**config.mk**
```make
export PLATFORM = asap7
export DESIGN_NAME = hilo_unit
export DESIGN_NICKNAME = d
export VERILOG_FILES = /design/src/rtl/hilo_unit.sv
export SDC_FILE = /design/constraint.sdc
export NUM_CORES = 1
export LEC_CHECK = 0
export ABC_AREA = 0
export ABC_CLOCK_PERIOD_IN_PS = 453
export BUFFER_PORTS_ARGS = -buffer_cell BUFx2_ASAP7_75t_R
export CORE_MARGIN = 0.75
export CORE_UTILIZATION = 40
export CORNER = TC
export DETAILED_ROUTE_END_ITERATION = 12
export PLACE_DENSITY_LB_ADDON = 0.08
export SLEW_MARGIN = 20
export SYNTH_ARGS = -nofsm -noshare
export SYNTH_HDL_FRONTEND = slang
export SYNTH_SLANG_ARGS = --single-unit
```
**constraint.sdc**
```tcl
# times in ps, capacitances in fF
create_clock -name clk -period 453 [get_ports clk]
set_input_delay 90.6 -clock clk [delete_from_list [all_inputs] [get_ports clk]]
set_output_delay 90.6 -clock clk [all_outputs]
set_load 1 [all_outputs]
```
**src/rtl/hilo_unit.sv**
```systemverilog
// HI/LO register unit: MULTU capture, MTHI/MTLO writes
// and a multi-cycle unsigned restoring divider (DIVU).
module hilo_unit #(
    parameter int WIDTH = 32
) (
    input  logic             clk,
    input  logic             rst_n,
    input  logic             op_valid,
    input  logic [1:0]       op,
    input  logic [WIDTH-1:0] a,
    input  logic [WIDTH-1:0] b,
    input  logic [WIDTH-1:0] alu_r,
    input  logic [WIDTH-1:0] alu_r2,
    output logic             busy,
    output logic             done,
    output logic             div_by_zero,
    output logic [WIDTH-1:0] hi,
    output logic [WIDTH-1:0] lo
);

    localparam int CW = $clog2(WIDTH + 1);
    localparam logic [CW-1:0] LAST = CW'(WIDTH - 1);

    localparam logic [1:0] OP_MULTU = 2'd0;
    localparam logic [1:0] OP_DIVU  = 2'd1;
    localparam logic [1:0] OP_MTHI  = 2'd2;
    localparam logic [1:0] OP_MTLO  = 2'd3;

    typedef enum logic [1:0] {
        S_IDLE,
        S_DIV,
        S_FIN
    } state_e;

    state_e           state_q, state_d;
    logic [WIDTH-1:0] hi_q, hi_d;
    logic [WIDTH-1:0] lo_q, lo_d;
    logic             busy_q, busy_d;
    logic             done_q, done_d;
    logic             dbz_q, dbz_d;
    logic [WIDTH-1:0] div_q, div_d;
    logic [WIDTH-1:0] quo_q, quo_d;
    logic [WIDTH-1:0] rem_q, rem_d;
    logic [CW-1:0]    cnt_q, cnt_d;

    logic             accept;
    logic [WIDTH:0]   rem_ext;
    logic [WIDTH:0]   trial;
    logic             step_ok;
    logic [WIDTH-1:0] rem_step;
    logic [WIDTH-1:0] quo_step;

    assign accept = op_valid & ~busy_q;

    // One restoring step; trial[WIDTH] is the borrow of the extended subtract.
    always_comb begin
        rem_ext  = {rem_q, quo_q[WIDTH-1]};
        trial    = rem_ext - {1'b0, div_q};
        step_ok  = ~trial[WIDTH];
        rem_step = step_ok ? trial[WIDTH-1:0] : rem_ext[WIDTH-1:0];
        quo_step = {quo_q[WIDTH-2:0], step_ok};
    end

    // Next-state logic for the FSM and all architectural registers.
    always_comb begin
        state_d = state_q;
        hi_d    = hi_q;
        lo_d    = lo_q;
        busy_d  = busy_q;
        done_d  = 1'b0;
        dbz_d   = 1'b0;
        div_d   = div_q;
        quo_d   = quo_q;
        rem_d   = rem_q;
        cnt_d   = cnt_q;
        case (state_q)
            S_IDLE: begin
                if (accept) begin
                    unique case (op)
                        OP_MULTU: begin
                            lo_d = alu_r;
                            hi_d = alu_r2;
                        end
                        OP_DIVU: begin
                            if (b == '0) begin
                                hi_d   = a;
                                lo_d   = '1;
                                done_d = 1'b1;
                                dbz_d  = 1'b1;
                            end else begin
                                div_d   = b;
                                quo_d   = a;
                                rem_d   = '0;
                                cnt_d   = '0;
                                busy_d  = 1'b1;
                                state_d = S_DIV;
                            end
                        end
                        OP_MTHI: hi_d = a;
                        OP_MTLO: lo_d = a;
                    endcase
                end
            end
            S_DIV: begin
                quo_d = quo_step;
                rem_d = rem_step;
                cnt_d = cnt_q + CW'(1);
                if (cnt_q == LAST) begin
                    state_d = S_FIN;
                end
            end
            S_FIN: begin
                hi_d    = rem_q;
                lo_d    = quo_q;
                busy_d  = 1'b0;
                done_d  = 1'b1;
                state_d = S_IDLE;
            end
            default: begin
                busy_d  = 1'b0;
                state_d = S_IDLE;
            end
        endcase
    end

    // State and register update; reset aborts any division in flight.
    always_ff @(posedge clk or negedge rst_n) begin
        if (!rst_n) begin
            state_q <= S_IDLE;
            hi_q    <= '0;
            lo_q    <= '0;
            busy_q  <= 1'b0;
            done_q  <= 1'b0;
            dbz_q   <= 1'b0;
            div_q   <= '0;
            quo_q   <= '0;
            rem_q   <= '0;
            cnt_q   <= '0;
        end else begin
            state_q <= state_d;
            hi_q    <= hi_d;
            lo_q    <= lo_d;
            busy_q  <= busy_d;
            done_q  <= done_d;
            dbz_q   <= dbz_d;
            div_q   <= div_d;
            quo_q   <= quo_d;
            rem_q   <= rem_d;
            cnt_q   <= cnt_d;
        end
    end

    assign busy        = busy_q;
    assign done        = done_q;
    assign div_by_zero = dbz_q;
    assign hi          = hi_q;
    assign lo          = lo_q;

endmodule

```
## Word-level counts from Yosys, hierarchy flattened

Index checks and enable logic that the tools add are counted.

- Register bits: 171
- Input port bits: 133
- Output and inout port bits: 67
- Word-level logic and storage cells: 76

- $add $sub $neg: 2
- Eq/ne operators: 13
- Multiplexer cells: 35
- Bitwise gates (word level): 5
- Reductions and logical operators: 11

Operators by type and width:

| kind | number |
|---|---|
| $mux W32 | 11 |
| $pmux W32 S2 | 4 |
| $pmux W32 S3 | 2 |
| $sub A33 B32 Y33 | 1 |
| $logic_not A32 Y1 | 1 |
| $reduce_and A4 Y1 | 6 |
| $mux W6 | 3 |
| $pmux W6 S2 | 1 |
| $mux W2 | 4 |
| $ne A4 B1 Y1 const B | 2 |
| $mux W1 | 7 |
| $add A6 B1 Y6 const B | 1 |
| $eq A2 B2 Y1 const B | 3 |
| $eq A6 B5 Y1 const B | 1 |
| $ne A2 B2 Y1 const B | 3 |
| $eq A2 B1 Y1 const B | 2 |
| $logic_not A2 Y1 | 2 |
| $not A1 Y1 | 4 |
| $pmux W1 S2 | 2 |
| $pmux W2 S2 | 1 |
| $reduce_bool A2 Y1 | 2 |
| $ne A3 B3 Y1 const B | 1 |
| $ne A2 B1 Y1 const B | 1 |
| $and A1 B1 Y1 | 1 |

## Depth between registers and ports, before layout

Gate-level depths: netlist of run 1.

- Word-level depth: 5
- Mapped depth: 13
- Gate-level depth less buffers: 12

## Least setup slack after synthesis of run 1

No wires, ideal clock.

- Path type: register -> register
- From: register quo_q[31]
- To: register rem_q[27]
- Setup time: 22.9 ps
- Data arrival time: 420.1 ps
- Data required time: 430.1 ps
- Path slack: 10.0 ps
- Stages on the path, launching flop included: 13
- Path buffers: 1
- Clock period less this slack: 443.0 ps
- Cell sequence: DFFASRHQNx1 NAND2x1 FAx1 INVx1 MAJx2 MAJx2 AO21x1 AOI211x1 OA211x2 XNOR2x1 BUFx2 OR5x1 NAND2x1

- Longest elaborated chain between the ends: 3

Ends and longest elaborated chain:

| what | RTL line | text |
|---|---|---|
| start: declaration | 42 | `logic [WIDTH-1:0] quo_q, quo_d;` |
| start signal: assignment | 147 | `quo_q <= quo_d;` |
| $sub A33 B32 Y33 | 58 | `trial = rem_ext - {1'b0, div_q};` |
| $mux W32 | 60 | `rem_step = step_ok ? trial[WIDTH-1:0] : rem_ext[WIDTH-1:0];` |
| $pmux W32 S2 | 76 | `case (state_q)` |
| end signal: assignment | 148 | `rem_q <= rem_d;` |
| end: declaration | 43 | `logic [WIDTH-1:0] rem_q, rem_d;` |

No other way between the ends.
A chain may end at the register's enable or synchronous reset.

## Worst setup path in the final report of run 1

- From: register div_q[0]
- To: register rem_q[19]

- Longest elaborated chain between the ends: 3

Ends and longest elaborated chain:

| what | RTL line | text |
|---|---|---|
| start: declaration | 41 | `logic [WIDTH-1:0] div_q, div_d;` |
| start signal: assignment | 146 | `div_q <= div_d;` |
| $sub A33 B32 Y33 | 58 |  |
| $mux W32 | 60 |  |
| $pmux W32 S2 | 76 |  |

No other way between the ends.

==> results of run 1 <==
[critical path: cells and delay by family (launching register included)]
family                   cells  cell delay [ps]
AO/OA/AOI/OAI                4              111
buffers and inverters        5              100
adder cells (fa/ha/maj)      3               74
flip-flops                   1               64
XOR/XNOR                     1               41
AND/OR/NAND/NOR              2               27
[per-stage QoR]
stage / utilization, % / hold WS (ps)
after floorplan: - / 60.7
after global placement: 46.2 / 63.1
after detailed placement: 46.2 / 63.7
after CTS: 47.4 / 12.3
after global routing: 47.7 / 4.51
final: 47.7 / 13.8
[registers in the layout (all words and copies together) (netlist names)]
register / count
busy: 1
cnt_q: 6
div_by_zero: 1
div_q: 32
done: 1
hi: 32
lo: 32
quo_q: 32
rem_q: 32
state_q: 2
[area by class of cell]
| type | instances | area share (%) |
|---|---|---|
| multi-input cells | 902 | 47.3 |
| inverters | 116 | 2.47 |
| clock buffers | 21 | 1.95 |
| repair buffers | 270 | 10.5 |
| tie cells | 171 | 3.62 |
| clock inverters | 10 | 0.578 |
| flip-flops and latches | 171 | 31.3 |
| well taps | 154 | 2.17 |
[layer usage]
metal  track usage, %  routed length, um  part of all wire, %
M2               26.1               1850                   38
M6                  0                  0                    0
M5               2.94                137                  2.8
M3               23.8               2460                   51
M4               3.01                370                  7.7
M7                  0                  0                    0
[path summary, 6_finish.rpt]
path / start / end / cells past startpoint
max: div_q[0] / rem_q[19] / 15
min: rst_n / div_q[29] / 1
max reg2reg: div_q[0] / rem_q[19] / 15
min reg2reg: quo_q[12] / quo_q[12] / 1
max in group asynchronous: rst_n / cnt_q[4] / 2
min in group clk: b[21] / div_q[21] / 2
[cell families after synthesis]
family	count (synthesis)	synth area share (%)
compound gates	449	30.0
simple gates	382	19.6
fa+ha+maj	14	1.09
xor+xnor	57	5.30
other cells	1	0.0250
buf+inv	208	6.82
flops	171	37.1
[cells in the mapped netlist, types with 13 or more instances]
library cell	n
AND2x2	98
AND3x1	57
AO21x1	116
AO221x1	41
AO32x1	36
AOI21x1	39
BUFx2	84
DFFASRHQNx1	171
INVx1	115
MAJx2	13
NAND2x1	49
NOR2x1	71
OA211x2	50
OA21x2	82
OA222x2	32
OAI21x1	30
OR2x2	21
OR3x1	58
XNOR2x2	41
[repair_timing]
| item | 4_1_cts | 5_1_grt |
|---|---|---|
| setup endpoints to repair | 0 | 28 |
| gates resized for setup | 0 | 10 |
| endpoints found under the hold margin | 0 | 0 |
| setup buffers | 0 | 7 |
[report_power, final]
group          leakage, nW  switching [mW]  internal (mW)
Clock                 7.17           0.189          0.195
Sequential            30.5           0.217          0.796
Combinational          106            1.23           1.32
Total                  144            1.63           2.31
==> reports/qor.yml, run 1 <==
cp-start-kind: "flop"
rows: 77
coreArea_um2: 433
synthArstFlopShare_pct: 100
n_antenna_cell: 0
path_class: "flop to flop"
gp_congestion: 0.571
multiInputGateArea_um2: 97.9
power-per-cell-area_mw_per_mm2: 19100
drc: 0
syn_area_um2: 175
viasPerCell: 7.77
yosys-top-cells-area: "DFFASRHQNx1 (37%), AO21x1 (5.8%), AND2x2 (4.9%), OA21x2 (4.8%), XNOR2x2 (3.8%)"
cp_max_fo: 9
maxSlewHeadroom_pct: 35.1
seq_area_um2: 64.8
worst-slew-pin-transition_ps: 208
grt_first_pass_wirelength_um: 7180
path_clk_slew_ps: 17
pin_count: 200
dr.first_iter.drc_count: 394
grt_pass1_vias: 12800
dpl.hpwl_um: 3610
die_y_um: 22.4
yosysTopAreaCellShare_pct: 37.1
timing.final.crit_share_pct: 97.2
wl_per_cell_um: 2.66
numClockSinks: 171
ys_seq_elements: 171
cpMaxStageDelayCell: "DFFASRHQNx1"
rsz0062_at_grt: "yes"
required_ps: 525
fin_ws_ps: 12.5
area_growth_pct: 18.4
synth.distinct_cells: 38
crit_path_max_incr_delay_ps: 64
h-tree-depth: 4
final_layout_size_suffix_gt1_share_pct: 39.6
placed_area_um2: 200
dieWidth_um: 22.4
status: "finished clean"
syn_inst: 1282
setup_tns_ps: 0
yosysTopAreaCell: "DFFASRHQNx1"
dieArea_um2: 501
yosysWarnings: 1
syn_avg_cell_area_um2: 0.136
grt_max_degree: 82
cts_max_path_buffers: 2
synth-seq-area-share_pct: 37.1
numCtsBuffers: 17
ant_nets: 0
clock.fmax_mhz: 2270
mostFrequentLayoutCells: "BUFx2 (200), DFFASRHQNx1 (171), TIEHIx1 (171)"
nFillCells: 2397
final_cell_area_um2: 207
cp_cell_sequence: "INVx2 -> NAND2x2 -> FAx1 -> INVx1 -> MAJx2 -> MAJx2 -> AO21x1 -> AOI211x1 -> OA211x2 -> XNOR2x1 -> BUFx6f -> BUFx12f -> BUFx6f -> NOR2x1 -> AO21x1"
power_mw: 3.94
grt_overflow: 0
dr.pass1.iters: 5
worstPathArrival_ps: 512
clock_latency_ps: 93
hold_viol_final: 0
finalClockSkew_ps: 6.78
setup_violations: 0
grt_usage_pct: 11.5
routed_wirelength_um: 4820
final.min_clock_period_ps: 440
r2r_slack_ps: 13
maxCapViolCount: 0
via_count: 14100
cts_tree: "done"
crit_path_end_kind: "flop"
start_util_pct: 40.3
cts-root-buf: "BUFx4"
hold_path.class: "input port to asynchronous set/reset pin"
dp.cells: 1775
layout_commonest_cell: "BUFx2"
slew_viol_final: 0
io_buffers: 199
p_leak_nw: 144
stdcell_count: 1815
postCtsHoldBufs: 0
final_nets: 1783
ir_worst_vdd_mv: 6.80
yosys_most_used_dff: "DFFASRHQNx1"
post-place-ws_ps: 10.1
Power figures use the tool's default switching activity.
==> inputs of run 2 (changes only) <==
--- a/config.mk
+++ b/config.mk
@@ -6,7 +6,7 @@
 export NUM_CORES = 1
 export LEC_CHECK = 0
 export ABC_AREA = 0
-export ABC_CLOCK_PERIOD_IN_PS = 453
+export ABC_CLOCK_PERIOD_IN_PS = 415
 export BUFFER_PORTS_ARGS = -buffer_cell BUFx2_ASAP7_75t_R
 export CORE_MARGIN = 0.75
 export CORE_UTILIZATION = 40
==> constraint.sdc (replaced) <==
# times in ps, capacitances in fF
create_clock -name clk -period 415 [get_ports clk]
set_input_delay 83 -clock clk [delete_from_list [all_inputs] [get_ports clk]]
set_output_delay 83 -clock clk [all_outputs]
set_load 1 [all_outputs]
==> run 2 against run 1 <==
The flow now finishes with violations (setup timing). First-iteration DRC count rose by 20%. Final cell count increased by 2.7%. Global-route usage increased by 0.34 points. Critical path depth decreased by 1. Maximum frequency is 2.9% higher. Design area rose by 2.7%. Worst hold slack worse by 6.3 ps. Flip-flop and latch count stayed put. Die area unchanged. Clock skew decreased by 0.36 ps. Critical endpoint is now rem_q[30].
==> reports/qor.yml, run 2 (synthesized netlist as in run 1, its figures left out) <==
mostFrequentLayoutCells: "BUFx2 (199), DFFASRHQNx1 (171), TIEHIx1 (171)"
area_growth_pct: 21.6
layout_commonest_cell: "BUFx2"
hold_slack_ps: 7.58
cp-start-kind: "flop"
cts-root-buf: "BUFx4"
final_nets: 1831
required_ps: 487
rr_endpoint: "rem_q[30]"
crit_buf_inv: 4
final.min_clock_period_ps: 428
maxSlewHeadroom_pct: 39.0
cts_tree: "done"
path_class: "flop to flop"
r2r_cells: 14
route.m3.wl_um: 2510
cpMaxStageDelayCell: "DFFASRHQNx1"
ir_worst_vdd_mv: 6.16
n_antenna_cell: 0
power-per-cell-area_mw_per_mm2: 20900
path_clk_slew_ps: 20
numClockSinks: 171
hold_viol_final: 0
p_leak_nw: 152
clock.fmax_mhz: 2340
start_util_pct: 40.3
stdcell_count: 1864
coreArea_um2: 433
status: "finished, violations left"
postCtsHoldBufs: 0
dieArea_um2: 501
crit_path_max_incr_delay_ps: 63
grt_usage_pct: 11.8
clock_latency_ps: 93
finalClockSkew_ps: 6.42
pin_count: 200
drc: 0
dieWidth_um: 22.4
drt-m2-wl_um: 1870
final_layout_size_suffix_gt1_share_pct: 41.2
fin_ws_ps: -12.9
hold_path.class: "input port to asynchronous set/reset pin"
grt_pass1_vias: 13100
timing.final.crit_share_pct: 103
rsz0062_at_grt: "yes"
slew_viol_final: 0
routed_wirelength_um: 4890
setup_violations: 32
worstPathArrival_ps: 499
maxCapViolCount: 0
dpl.hpwl_um: 3710
viasPerCell: 7.73
r2r_slack_ps: -13
rows: 77
dp.cells: 1822
numCtsBuffers: 17
grt_overflow: 0
gp_congestion: 0.599
violations: "setup timing"
cts_max_path_buffers: 2
ant_nets: 0
rr_startpoint: "div_q[0]"
wl_per_cell_um: 2.63
cp_cell_sequence: "INVx1 -> NAND2x1 -> FAx1 -> INVx1 -> MAJx2 -> MAJx2 -> AO21x2 -> AOI211x1 -> OA211x2 -> XNOR2x1 -> BUFx6f -> BUFx12f -> AO32x1 -> AO31x2"
dr.pass1.iters: 4
io_buffers: 199
grt_max_degree: 73
crit_path_end_kind: "flop"
worst-slew-pin-transition_ps: 195
crit_family: "compound AO/OA/AOI/OAI gates"
cp_max_fo: 8
wl_m4_um: 393
h-tree-depth: 4
grt_first_pass_wirelength_um: 7370
die_y_um: 22.4
dr.first_iter.drc_count: 471
via_count: 14400
run 2: cell types whose count changed in the layout (fill, tap and decap cells not counted), sizes merged:
cell     delta
CKINVDC     +2
XNOR2       +1
BUF        +45
INV         +1
run 2: metal layers:
metal / global-route usage, % / share of wire, % / vias to the layer above
M7: 0 / 0 / -
M4: 3.30 / 8.0 / 148
M6: 0 / 0 / 0
M3: 24.6 / 51 / 827
M1: - / - / 5248
M2: 26.9 / 38 / 8179
M5: 2.74 / 2.5 / 0
run 2: repair_timing:
action                                 in CTS  in global routing
pin swaps                                  12                  5
cloned                                      3                  0
endpoints found under the hold margin       0                  0
setup buffers                               6                  1
gates resized for setup                     4                  2
setup endpoints to repair                  33                 33
run 2: final cells by class:
cell class,instances,area [um2]
fill,2429,221
multi-input combinational,903,98.1
sequential,171,64.8
timing repair buffer,317,26.8
tie,171,7.48
inverter,116,5.09
tap,154,4.49
clock buffer,19,3.62
clock inverter,13,1.95
run 2: through the flow:
step	worst slack, ps	setup TNS [ps]	util (%)	cell area (um2)	power [mW]
final	-12.9	-229	49.0	212	4.43
after global routing	-24.8	-637	49.0	212	4.60
after CTS	-9.08	-128	49.0	212	4.42
after detailed placement	-10.5	-161	47.4	205	3.92
after global placement	-1.94	-8.13	47.4	205	3.90
after floorplan	-16.0	-140	-	182	3.31
run 2: how the worst max path moves through the flow:
stage                  start         to  slack (ps)  depth (start not counted)
finish              div_q[0]  rem_q[30]         -13                         14
global route        div_q[0]  rem_q[25]         -25                         13
CTS                 div_q[0]  rem_q[30]          -9                         14
detailed placement  rem_q[0]   rem_q[5]         -10                         12
global placement    rem_q[0]   rem_q[6]          -2                         12
floorplan           div_q[0]  rem_q[27]         -16                         13
run 2: report_power, final:
part / internal [mW] / switching [mW]
Clock: 0.198 / 0.218
Combinational: 1.54 / 1.40
Sequential: 0.869 / 0.209
Total: 2.61 / 1.82
